[src/rtl/pipe_pkg.sv]
// Shared definitions for the pipeline boundary registers: control-bit
// layout and the EX/MEM payload packing at the default core widths.
package pipe_pkg;

  localparam int CTRL_W        = 4;
  localparam int CTRL_REGWRITE = 3;
  localparam int CTRL_MEMTOREG = 2;
  localparam int CTRL_MEMREAD  = 1;
  localparam int CTRL_MEMWRITE = 0;

  localparam int EXMEM_DATA_W  = 32;
  localparam int EXMEM_REG_W   = 5;

  // EX/MEM payload at default widths (73 bits), MSB first.
  typedef struct packed {
    logic [CTRL_W-1:0]       ctrl;
    logic [EXMEM_REG_W-1:0]  writereg;
    logic [EXMEM_DATA_W-1:0] alu_input2;
    logic [EXMEM_DATA_W-1:0] alu_result;
  } ex_mem_payload_t;

  // Payload width for a non-default datapath/register-file configuration.
  function automatic int exmem_payload_w(input int data_w, input int reg_w);
    return CTRL_W + reg_w + 2 * data_w;
  endfunction

endpackage

[src/rtl/pipe_skid_buf.sv]
// Generic 2-entry skid buffer with flush. The main slot drives the output;
// the skid slot catches one transfer while the consumer stalls, so the
// upstream ready can come straight from a flop.
module pipe_skid_buf #(
  parameter int W = 8
) (
  input  logic         clk,
  input  logic         reset,
  input  logic         flush,
  input  logic         in_valid,
  output logic         in_ready,
  input  logic [W-1:0] in_data,
  output logic         out_valid,
  input  logic         out_ready,
  output logic [W-1:0] out_data
);

  logic         main_valid, skid_valid;
  logic [W-1:0] main_data, skid_data;

  logic acc, drn;
  logic main_valid_d, skid_valid_d;
  logic main_load, main_from_skid, skid_load;

  // Ready is simply "skid slot empty", which is itself a flop.
  assign in_ready  = ~skid_valid;
  assign out_valid = main_valid;
  assign out_data  = main_data;

  assign acc = in_valid & in_ready & ~flush;
  assign drn = main_valid & out_ready;

  // Next-state and load-enable decode for both slots.
  always_comb begin
    // NOTE: every signal assigned here gets a default first, so no branch can leave one unassigned and infer a latch.
    main_valid_d   = main_valid;
    skid_valid_d   = skid_valid;
    main_load      = 1'b0;
    main_from_skid = 1'b0;
    skid_load      = 1'b0;
    if (flush) begin
      // A head being drained this cycle still completes its handshake;
      // only new loads are suppressed.
      main_valid_d = 1'b0;
      skid_valid_d = 1'b0;
    end else if (!main_valid || drn) begin
      if (skid_valid) begin
        // Skid entry is older than anything arriving now: promote it first.
        main_load      = 1'b1;
        main_from_skid = 1'b1;
        main_valid_d   = 1'b1;
        skid_load      = acc;
        skid_valid_d   = acc;
      end else if (acc) begin
        main_load    = 1'b1;
        main_valid_d = 1'b1;
      end else begin
        main_valid_d = 1'b0;
      end
    end else if (acc) begin
      skid_load    = 1'b1;
      skid_valid_d = 1'b1;
    end
  end

  // Valid bits.
  always_ff @(posedge clk or posedge reset) begin
    // NOTE: sequential state uses non-blocking assignments so every flop samples pre-edge values regardless of block order.
    if (reset) begin
      main_valid <= 1'b0;
      skid_valid <= 1'b0;
    end else begin
      main_valid <= main_valid_d;
      skid_valid <= skid_valid_d;
    end
  end

  // Payload slots: load only on an explicit load event, hold otherwise.
  always_ff @(posedge clk or posedge reset) begin
    // NOTE: payload flops are reset as well so the outputs read all-zero straight out of reset.
    if (reset) begin
      main_data <= '0;
      skid_data <= '0;
    end else begin
      if (main_load) main_data <= main_from_skid ? skid_data : in_data;
      if (skid_load) skid_data <= in_data;
    end
  end

endmodule

[src/rtl/ex_mem_skid_reg.sv]
// EX/MEM pipeline boundary register. Packs the EX results into one payload,
// buffers it in a 2-entry skid buffer so a MEM stall never drops work, and
// gates the side-effecting control bits when no valid entry is presented.
module ex_mem_skid_reg
  import pipe_pkg::*;
#(
  parameter int DATA_W = 32,
  parameter int REG_W  = 5
) (
  input  logic              clk,
  input  logic              reset,
  input  logic              flush,
  input  logic              EXMEM_valid_in,
  output logic              EXMEM_ready_out,
  input  logic [DATA_W-1:0] EXMEM_ALUresult_in,
  input  logic [DATA_W-1:0] EXMEM_ALUinput2_in,
  input  logic [REG_W-1:0]  EXMEM_writereg_in,
  input  logic [CTRL_W-1:0] EXMEM_ctrl_in,
  output logic              EXMEM_valid_out,
  input  logic              EXMEM_ready_in,
  output logic [DATA_W-1:0] EXMEM_ALUresult_out,
  output logic [DATA_W-1:0] EXMEM_ALUinput2_out,
  output logic [REG_W-1:0]  EXMEM_writereg_out,
  output logic [CTRL_W-1:0] EXMEM_ctrl_out
);

  localparam int PAYLOAD_W = exmem_payload_w(DATA_W, REG_W);

  // Same field order as pipe_pkg::ex_mem_payload_t, sized by this instance.
  typedef struct packed {
    logic [CTRL_W-1:0] ctrl;
    logic [REG_W-1:0]  writereg;
    logic [DATA_W-1:0] alu_input2;
    logic [DATA_W-1:0] alu_result;
  } payload_t;

  payload_t in_pl, head_pl;
  logic     head_valid;

  assign in_pl = '{ctrl:       EXMEM_ctrl_in,
                   writereg:   EXMEM_writereg_in,
                   alu_input2: EXMEM_ALUinput2_in,
                   alu_result: EXMEM_ALUresult_in};

  pipe_skid_buf #(.W(PAYLOAD_W)) u_skid (
    .clk       (clk),
    .reset     (reset),
    .flush     (flush),
    .in_valid  (EXMEM_valid_in),
    .in_ready  (EXMEM_ready_out),
    .in_data   (in_pl),
    .out_valid (head_valid),
    .out_ready (EXMEM_ready_in),
    .out_data  (head_pl)
  );

  assign EXMEM_valid_out     = head_valid;
  assign EXMEM_ALUresult_out = head_pl.alu_result;
  assign EXMEM_ALUinput2_out = head_pl.alu_input2;
  assign EXMEM_writereg_out  = head_pl.writereg;

  // Stale or flushed data must never write the register file or memory.
  always_comb begin
    EXMEM_ctrl_out = head_pl.ctrl;
    if (!head_valid) begin
      EXMEM_ctrl_out[CTRL_REGWRITE] = 1'b0;
      EXMEM_ctrl_out[CTRL_MEMREAD]  = 1'b0;
      EXMEM_ctrl_out[CTRL_MEMWRITE] = 1'b0;
    end
  end

endmodule

[config.mk]
export PLATFORM = ihp-sg13g2
export DESIGN_NAME = ex_mem_skid_reg
export DESIGN_NICKNAME = d
export VERILOG_FILES = /design/src/rtl/pipe_pkg.sv /design/src/rtl/pipe_skid_buf.sv /design/src/rtl/ex_mem_skid_reg.sv
export SDC_FILE = /design/constraint.sdc
export NUM_CORES = 1
export LEC_CHECK = 0
export ABC_AREA = 0
export BUFFER_PORTS_ARGS = -buffer_cell sg13g2_buf_2
export CORE_ASPECT_RATIO = 0.7
export CORE_MARGIN = 22
export CORE_UTILIZATION = 56
export CTS_BUF_LIST = sg13g2_buf_2
export DETAILED_ROUTE_END_ITERATION = 10
export PLACE_DENSITY = 0.92
export SYNTH_ARGS = -nofsm -noshare
export SYNTH_HDL_FRONTEND = slang
export SYNTH_SLANG_ARGS = --single-unit
[constraint.sdc]
create_clock -name clk -period 3.6 [get_ports clk]
set_clock_uncertainty 0.1 [all_clocks]
set_input_delay 0.36 -clock clk [delete_from_list [all_inputs] [get_ports clk]]
set_output_delay 0.36 -clock clk [all_outputs]
set_load 0.02 [all_outputs]
==> results of run 1 <==
==> sequential cells by signal, summed over array words and instances (netlist names) <==
name and flops:
u_skid.out_data 73, u_skid.skid_valid 1, u_skid.skid_data 73, u_skid.out_valid 1
==> area by class of cell <==
cell class / instances / area, um^2
flip-flops and latches: 148 / 7250
clock buffers: 49 / 445
fillers: 907 / 7050
inverters: 3 / 16.3
repair buffers: 258 / 2610
multi-input cells: 230 / 4100
clock inverters: 12 / 65.3
==> cells by family (layout without fill, tap and decap cells) <==
kind of cell	Yosys count	in the layout	share of synthesized area, %
compound gates	1	1	0.0725
buf+inv	97	322	9.28
mux	219	219	31.8
simple gates	10	10	0.914
flops	148	148	58.0
==> cells in the mapped netlist (all sizes together) <==
cell	instances	area, um^2
nor3	2	25.4
nand2b	2	23.6
dfrbpq	148	7250
nor4	1	21.8
buf	94	1140
a21oi	1	9.07
nor2	1	7.26
mux2	219	3970
inv	3	16.3
nor2b	1	9.07
and2	3	27.2
==> placed cells by master, fill, tap and decap left out <==
cell	synthesis	final
nor3_2	1	1
nand2b_1	1	1
mux2_1	219	219
nor2b_1	1	1
dlygate4sd3_1	0	51
dfrbpq_1	148	148
buf_2	0	202
a21oi_1	1	1
nor4_2	1	1
nand2b_2	1	1
nor3_1	1	1
inv_1	3	15
and2_1	3	3
nor2_1	1	1
buf_1	70	54
==> worst max path at each step <==
stage | startpoint | depth (start not counted) | endpoint | slack (ns)
after floorplan | reset | 1 | u_skid.out_data[0]$_DFFE_PP0P_ | 0.41
after global placement | EXMEM_ready_in | 7 | u_skid.skid_data[18]$_DFFE_PP0P_ | 1.56
after detailed placement | EXMEM_ready_in | 7 | u_skid.skid_data[4]$_DFFE_PP0P_ | 1.44
after CTS | flush | 7 | u_skid.skid_data[2]$_DFFE_PP0P_ | 1.56
after global routing | flush | 7 | u_skid.skid_data[13]$_DFFE_PP0P_ | 1.49
final | flush | 7 | u_skid.skid_data[13]$_DFFE_PP0P_ | 1.56
==> worst max-delay path: stages <==
cell and delay [ns]:
dlygate4sd3_1 0.38, buf_2 0.11, nor4_2 0.42, buf_2 0.25, buf_1 0.24, buf_1 0.26
mux2_1 0.21
==> through the flow <==
stage	hold slack, ns	util [%]	cell area (um^2)	power (mW)	cells
6_report	0.0480	67.3	14500	4.03	700
2_1_floorplan	0.197	-	12500	3.18	475
5_1_grt	-0.00276	67.3	14500	4.18	700
3_3_place_gp	0.208	61.0	13100	3.31	588
3_5_place_dp	0.209	61.0	13100	3.34	588
4_1_cts	0.0183	63.5	13700	4.00	650
==> what timing repair did <==
action / in CTS / in global routing
endpoints found under the hold margin: 1 / 50
setup buffers: 0 / 0
hold buffers: 1 / 50
==> power breakdown <==
| group | internal, mW | switching (mW) |
|---|---|---|
| sequential | 2.64 | 0.124 |
| combinational | 0.329 | 0.244 |
| clock | 0.278 | 0.405 |
| total | 3.25 | 0.773 |
==> layer usage <==
metal | up-vias | GRT usage (%) | wire, um
Metal5 | - | 0 | 0
Metal1 | 2147 | - | -
Metal3 | 45 | 13.2 | 10200
Metal2 | 1897 | 18.6 | 12400
Metal4 | 0 | 0 | 337
==> flow_metrics.py, run 1 <==
metrics = {
    "routing": {
        "drcViolationCount": 0,
        "vias": 4089,
        "via_per_inst": 5.84,
        "wl_per_cell_um": 32.8,
        "ant_nets": 0,
        "drtIter0Drc": 181,
        "first_pass_iters": 4,
        "drt-total-wl_um": 22900,
    },
    "final_layout": {
        "final_layout_size_suffix_gt1_share_pct": 29.3,
        "nNetsFinal": 768,
        "area_delta_synth_final_pct": 15.8,
        "num_antenna_cells": 0,
    },
    "floorplanning": {
        "core_area_um2": 21500,
        "taps": 0,
        "start_util_pct": 58.1,
        "dieWidth_um": 223,
        "rows": 32,
        "ioPinCount": 153,
        "die-area_um2": 37600,
        "die-height_um": 169,
    },
    "place": {
        "numPortBuffers": 152,
        "dp_hpwl_um": 16900,
        "dp_slack_ns": 1.44,
        "gp_congestion": 0.536,
    },
    "timing": {
        "hold_viol_final": 0,
        "drv_fanout": 1,
        "setup_viol_count_final": 0,
        "finalCritPeriodShare_pct": 56.8,
        "slew_headroom_pct": 81.2,
        "timing.setup.tns_ns": 0,
        "rsz0062_at_grt": "false",
        "timing.final.ws_setup_ns": 1.56,
        "period_needed_ns": 2.04,
        "maxSlewViolCount": 0,
        "timing.fmax_mhz": 489,
        "worst_pin_slew_ns": 0.471,
    },
    "global_routing": {
        "grt_pass1_vias": 4579,
        "antenna_found_initial": 0,
        "grt_pass1_wl_um": 33200,
        "grtUsageTotal_pct": 7.81,
        "grt_max_degree": 17,
        "overflow": 0,
    },
    "synthesis": {
        "ys_seq_elements": 148,
        "syn_inst": 475,
        "synth.distinct_cells": 16,
        "synth_warnings": 1,
        "syn_avg_cell_area_um2": 26.3,
        "syn_area_um2": 12500,
        "seq_area_frac_synth_pct": 58.0,
        "syn-num-nets": 553,
    },
    "min_path": {
        "min_from": "EXMEM_ALUinput2_in[23]",
        "hold_depth": 2,
        "hold_end": "u_skid.skid_data[55]$_DFFE_PP0P_",
        "hold_class": "in2reg",
    },
    "clock_tree": {
        "clkTransAtPathRegs_ns": 0.06,
        "h-tree-depth": 5,
        "clk_latency_ns": 0.43,
        "clock-sinks": 148,
        "cts_tree": "done",
        "cts_buffers": 49,
        "post_cts_resized": 0,
        "cts-root-buf": "buf_2",
        "clockBufferDepth": 3,
    },
    "critical_path": {
        "r2r_cells": 6,
        "crit_fanout": 8,
        "rr_endpoint": "u_skid.skid_data[13]$_DFFE_PP0P_",
        "cp.required_ns": 3.80,
        "r2r-start": "u_skid.out_valid$_DFFE_PP0P_",
        "crit_arrival_ns": 2.24,
        "start_kind": "input port",
        "reg2reg_slack_ns": 1.70,
        "endpoint_kind": "flip-flop",
        "critPathKind": "in2reg",
    },
    "pwr": {
        "p_leak_nw": 563,
        "p_per_area_nw_per_um2": 278,
        "peakVddDrop_uv": 2710,
    },
    "run_status": {
        "violations": "max-fanout violations",
        "status": "complete, but fails checks",
    },
    "run": {
        "cap_violations": 0,
    },
}
Power figures use the tool's default switching activity.
==> run 2, diff against run 1 <==
- ABC_AREA: 0 -> 1
- CORE_UTILIZATION: 56 -> 57
- PLACE_DENSITY: 0.92 -> 0.93
- clock period: 3.6 -> 1.9 ns (I/O delays scaled with it)
==> run 2 against run 1 <==
Effect of this change: the flow still finishes with violations (max-fanout violations); critical path depth is 1 lower; non-clock buffer count is 76 higher; combinational power is 97% higher; critical path type is now reg2reg.
==> flow_metrics.py, run 2 <==
metrics = {
    "run_status": {
        "status": "complete, but fails checks",
        "violations": "max-fanout violations",
    },
    "timing": {
        "maxSlewViolCount": 0,
        "timing.setup.tns_ns": 0,
        "finalCritPeriodShare_pct": 83.7,
        "slew_headroom_pct": 82.9,
        "hold_viol_final": 0,
        "period_needed_ns": 1.59,
        "setup_viol_count_final": 0,
        "timing.fmax_mhz": 629,
        "rsz0062_at_grt": "false",
        "drv_fanout": 1,
        "worst_pin_slew_ns": 0.430,
    },
    "synthesis": {
        "seq_area_frac_synth_pct": 54.3,
        "synth.most_common_cell": "nand2_1",
        "ys_seq_elements": 148,
        "syn_avg_cell_area_um2": 15.3,
        "synth_warnings": 1,
        "ys.flop_type": "dfrbpq_1",
        "synth.distinct_cells": 18,
        "synthTopCellsByArea": "dfrbpq_1 54%, nand2_1 16%, buf_8 5.3%, nand3_1 5.0%, nand2b_1 5.0%",
        "synth_top_area_share_pct": 54.3,
        "yosys-top-cells-count": "297 x nand2_1, 148 x dfrbpq_1, 81 x inv_1, 74 x nand3_1",
        "syn-num-nets": 950,
        "syn_area_um2": 13400,
        "synth.largest_area_cell": "dfrbpq_1",
        "syn_inst": 872,
    },
    "clock_tree": {
        "cts_buffers": 49,
        "h-tree-depth": 5,
        "post-cts-setup-buffers": 0,
        "post_cts_resized": 0,
        "cts_hold_buf": 77,
        "clockBufferDepth": 3,
        "clock-sinks": 148,
        "clkTransAtPathRegs_ns": 0.06,
        "cts-root-buf": "buf_2",
        "cts_tree": "done",
        "clk_latency_ns": 0.44,
    },
    "critical_path": {
        "reg2reg_slack_ns": 0.31,
        "start_kind": "flip-flop",
        "endpoint_kind": "flip-flop",
        "crit_chain": "inv_1 > nor2_1 > nand3_1 > buf_2 > buf_1 > o21ai_1",
        "crit_fanout": 8,
        "cp_slowest_cell": "nand3_1",
        "crit_arrival_ns": 1.76,
        "rr_endpoint": "u_skid.skid_data[44]$_DFFE_PP0P_",
        "cp.required_ns": 2.07,
        "max_stage_delay_ns": 0.40,
        "r2r_cells": 6,
        "critPathKind": "reg2reg",
        "r2r-start": "u_skid.out_valid$_DFFE_PP0P_",
    },
    "pwr": {
        "p_clk_share_pct": 17.2,
        "p_leak_nw": 540,
        "intPower_mw": 6.01,
        "p_sw_share_pct": 20.3,
        "power_mw": 7.54,
        "power_frac_seq_pct": 67.9,
        "p_per_area_nw_per_um2": 476,
        "net-switching-power_mw": 1.53,
        "p_comb_share_pct": 15.0,
        "peakVddDrop_uv": 9170,
    },
    "global_routing": {
        "metal4_usage_pct": 0.279,
        "grt_util_metal3_pct": 14.8,
        "antenna_found_initial": 0,
        "grt_pass1_vias": 6527,
        "grt-busiest-layer": "Metal2",
        "grt_pass1_wl_um": 43600,
        "grt_max_degree": 17,
        "grtUsageTotal_pct": 9.73,
        "overflow": 0,
        "grt_use_metal2_pct": 25.2,
    },
    "final_layout": {
        "final_cell_mix": "297 x nand2_1, 206 x buf_2, 148 x dfrbpq_1, 99 x buf_1, 92 x inv_1",
        "nNetsFinal": 1217,
        "area_delta_synth_final_pct": 18.8,
        "final_layout_size_suffix_gt1_share_pct": 18.4,
        "final_common_cell": "nand2_1",
        "num_antenna_cells": 0,
    },
    "floorplanning": {
        "core_area_um2": 22800,
        "die-height_um": 172,
        "start_util_pct": 58.7,
        "die-area_um2": 39000,
        "rows": 33,
        "dieWidth_um": 227,
        "taps": 0,
        "ioPinCount": 153,
    },
    "routing": {
        "ant_nets": 0,
        "via_per_inst": 5.53,
        "wl_metal2_um": 15200,
        "drcViolationCount": 0,
        "dr_wl_metal4_um": 1310,
        "metal3WireLength_um": 11800,
        "first_pass_iters": 4,
        "wl_per_cell_um": 24.7,
        "vias": 6358,
        "drtIter0Drc": 295,
        "drt-total-wl_um": 28300,
    },
    "place": {
        "gp_congestion": 0.537,
        "numPortBuffers": 152,
        "dp_hpwl_um": 20000,
    },
    "run": {
        "cap_violations": 0,
    },
    "min_path": {
        "hold_class": "in2async",
    },
}
[run 2: per-stage QoR]
step	setup WS (ns)	hold slack, ns	area (um^2)	instances	utilization (%)
floorplan	0.115	0.143	13400	872	-
global placement	0.424	0.175	14100	1011	61.9
detailed placement	0.332	0.179	14100	1011	61.9
CTS	0.344	0.0264	15900	1149	69.7
global route	0.186	0.00683	15900	1149	69.7
finish	0.309	0.0423	15900	1149	69.7
[run 2: final cells by class]
| cell class | count | area (um^2) |
|---|---|---|
| multi-input combinational | 524 | 4220 |
| timing repair buffer | 334 | 3420 |
| clock inverter | 12 | 65.3 |
| clock buffer | 49 | 445 |
| sequential | 148 | 7250 |
| inverter | 82 | 454 |
| fill | 1041 | 6890 |
[run 2: power groups by stage]
| stage | sequential (mW) | combinational [mW] | clock (mW) |
|---|---|---|---|
| CTS | 5.11 | 1.12 | 1.29 |
| global placement | 5.15 | 0.985 | 0 |
| global route | 5.15 | 1.24 | 1.44 |
| finish | 5.12 | 1.13 | 1.29 |
| floorplan | 5.12 | 0.770 | 0 |
| detailed placement | 5.17 | 1.02 | 0 |
[run 2: how the worst max path moves through the flow]
stage                                  startpoint                               end  slack, ns  cells after the start
floorplan                                   reset    u_skid.out_data[0]$_DFFE_PP0P_       0.11                      1
global placement     u_skid.out_valid$_DFFE_PP0P_  u_skid.skid_data[67]$_DFFE_PP0P_       0.42                      6
detailed placement                          flush   u_skid.out_data[40]$_DFFE_PP0P_       0.33                      9
CTS                 u_skid.skid_valid$_DFFE_PP0P_   u_skid.out_data[40]$_DFFE_PP0P_       0.34                      9
global route         u_skid.out_valid$_DFFE_PP0P_  u_skid.skid_data[68]$_DFFE_PP0P_       0.19                      6
finish               u_skid.out_valid$_DFFE_PP0P_  u_skid.skid_data[44]$_DFFE_PP0P_       0.31                      6
[run 2: kinds of logic (layout without fill, tap and decap cells)]
family                 after synthesis  count (layout)  share of synthesized area, %
DFF                                148             148                          54.3
AOI/OAI and AO/OA                   74              74                          5.03
buffers and inverters              200             477                          14.1
and+or+nand+nor                    450             450                          26.6
[run 2: per-layer routing]
metal	share of wire [%]	vias to the layer above
Metal4	4.6	0
Metal1	-	3285
Metal5	0	-
Metal3	42	232
Metal2	54	2841
[run 2: worst max-delay path: cells and delay by family (launching register included)]
family	cells	cell delay (ns)
AND/OR/NAND/NOR	2	0.52
buffers and inverters	3	0.45
flip-flops	1	0.26
AO/OA/AOI/OAI	1	0.12
==> run 3, diff against run 2 <==
- CORE_UTILIZATION: 57 -> 51
- PLACE_DENSITY: 0.93 -> 0.88
- clock period: 1.9 -> 1.4 ns (I/O delays scaled with it)
==> run 3 against run 2 <==
Effect of this change: the flow still finishes with violations (max-fanout violations); global-route usage fell by 0.79 points; flip-flop and latch count did not move; wire length rose by 0.78%; non-clock buffer count grew 9; critical path depth unchanged; register-to-register slack got worse by 0.18 ns; clock power grew 34%; total power rose by 36%; die area increased by 9.1%; combinational power is 36% higher; design area grew 1.1%; first-iteration DRC count up 14%; critical endpoint is now u_skid.out_data[49]$_DFFE_PP0P_.
==> flow_metrics.py, run 3 (synthesis gave the netlist of run 2 again) <==
metrics = {
    "run_status": {
        "status": "complete, but fails checks",
        "violations": "max-fanout violations",
    },
    "final_layout": {
        "final_common_cell": "nand2_1",
        "nNetsFinal": 1226,
        "num_antenna_cells": 0,
        "final_layout_size_suffix_gt1_share_pct": 19.7,
        "final_cell_mix": "296 x nand2_1, 215 x buf_2, 148 x dfrbpq_1, 92 x inv_1, 91 x buf_1",
        "area_delta_synth_final_pct": 20.0,
        "fin_area_um2": 16000,
    },
    "global_routing": {
        "grtUsageTotal_pct": 8.94,
        "grt_pass1_vias": 6508,
        "grt_max_degree": 17,
        "overflow": 0,
        "grt_pass1_wl_um": 43800,
        "antenna_found_initial": 0,
    },
    "clock_tree": {
        "clockBufferDepth": 3,
        "cts_buffers": 49,
        "clkTransAtPathRegs_ns": 0.06,
        "clock-sinks": 148,
        "cts_tree": "done",
        "cts-root-buf": "buf_2",
        "clk_latency_ns": 0.42,
        "h-tree-depth": 5,
    },
    "timing": {
        "rsz0062_at_grt": "false",
        "finalCritPeriodShare_pct": 90.5,
        "timing.fmax_mhz": 789,
        "drv_fanout": 1,
        "maxSlewViolCount": 0,
        "slew_headroom_pct": 90.0,
        "hold_slack_ns": 0.0376,
        "setup_viol_count_final": 0,
        "period_needed_ns": 1.27,
        "worst_pin_slew_ns": 0.251,
        "hold_viol_final": 0,
        "timing.setup.tns_ns": 0,
    },
    "floorplanning": {
        "ioPinCount": 153,
        "start_util_pct": 52.3,
        "die-area_um2": 42600,
        "dieWidth_um": 237,
        "taps": 0,
        "rows": 35,
        "die-height_um": 179,
        "core_area_um2": 25500,
    },
    "pwr": {
        "intPower_mw": 8.17,
        "p_leak_nw": 699,
        "p_clk_share_pct": 16.9,
        "power_frac_seq_pct": 68.0,
        "p_comb_share_pct": 15.1,
        "p_per_area_nw_per_um2": 638,
        "power_mw": 10.2,
        "p_sw_share_pct": 20.1,
        "net-switching-power_mw": 2.05,
        "peakVddDrop_uv": 17900,
    },
    "min_path": {
        "hold_class": "in2reg",
        "min_from": "EXMEM_valid_in",
    },
    "place": {
        "dp_hpwl_um": 20700,
        "gp_congestion": 0.530,
        "placed_area_um2": 14200,
        "numPortBuffers": 152,
    },
    "routing": {
        "drt-total-wl_um": 28600,
        "vias": 6307,
        "drcViolationCount": 0,
        "drtIter0Drc": 335,
        "via_per_inst": 5.45,
        "wl_per_cell_um": 24.7,
        "ant_nets": 0,
        "first_pass_iters": 5,
    },
    "critical_path": {
        "crit_fanout": 8,
        "crit_arrival_ns": 1.46,
        "crit_start": "u_skid.skid_valid$_DFFE_PP0P_",
        "critPathKind": "reg2reg",
        "max_stage_delay_ns": 0.22,
        "crit_chain": "nor2_1 > nor3_2 > buf_1 > buf_1 > nand3_1 > nand2_1",
        "cp_slowest_cell": "buf_1",
        "cp.required_ns": 1.60,
        "start_kind": "flip-flop",
        "cp_common_cell": "buf_1",
        "r2r-start": "u_skid.skid_valid$_DFFE_PP0P_",
        "endpoint_kind": "flip-flop",
    },
    "run": {
        "cap_violations": 0,
    },
}
==> run 3: worst paths after layout <==
path                                                         end  slack, ns  cells after the start
worst max-delay path             u_skid.out_data[49]$_DFFE_PP0P_       0.13                      6
worst min-delay path            u_skid.skid_data[35]$_DFFE_PP0P_       0.04                      5
worst max register to register   u_skid.out_data[49]$_DFFE_PP0P_       0.13                      6
worst min register to register  u_skid.skid_data[10]$_DFFE_PP0P_       0.19                      2
max in group asynchronous        u_skid.out_data[58]$_DFFE_PP0P_       0.45                      5
min in group asynchronous       u_skid.skid_data[44]$_DFFE_PP0P_       0.35                      4
==> run 3: cell type report <==
cell class | instances | area (um^2)
clock buffer | 49 | 445
clock inverter | 12 | 65.3
fill | 1301 | 9500
inverter | 82 | 457
multi-input combinational | 524 | 4220
sequential | 148 | 7250
timing repair buffer | 343 | 3580
==> run 3: worst max-delay path: cells and delay by family (launching register included) <==
kind	cells	cell delay, ns
flops	1	0.21
simple gates	4	0.42
buf+inv	2	0.42
==> run 3: routing by layer <==
| layer | track usage [%] | routed length (um) | share of wire, % | up-vias |
|---|---|---|---|---|
| Metal1 | - | - | - | 3288 |
| Metal5 | 0 | 0 | 0 | - |
| Metal3 | 13.9 | 12300 | 43 | 171 |
| Metal4 | 0.242 | 943 | 3.3 | 0 |
| Metal2 | 22.7 | 15300 | 54 | 2848 |
==> run 3: what timing repair did <==
action | CTS | global route
endpoints found under the hold margin | 150 | 0
resized for setup | 0 | 6
hold buffers | 78 | 0
setup endpoints to repair | 0 | 24
setup buffers | 0 | 0
==> run 3: per-stage QoR <==
stage	utilization [%]	worst slack, ns	std cells
global placement	55.7	0.186	1017
detailed placement	55.7	0.0470	1019
CTS	62.7	0.0309	1158
floorplan	-	0.307	872
global route	62.8	0.0212	1158
finish	62.8	0.133	1158
==> run 3: power by group through the flow <==
stage	clock (mW)	sequential, mW	combinational (mW)
detailed placement	0	7.03	1.40
global route	1.95	7.00	1.70
CTS	1.74	6.95	1.54
floorplan	0	6.93	1.04
global placement	0	7.01	1.35
finish	1.73	6.95	1.54
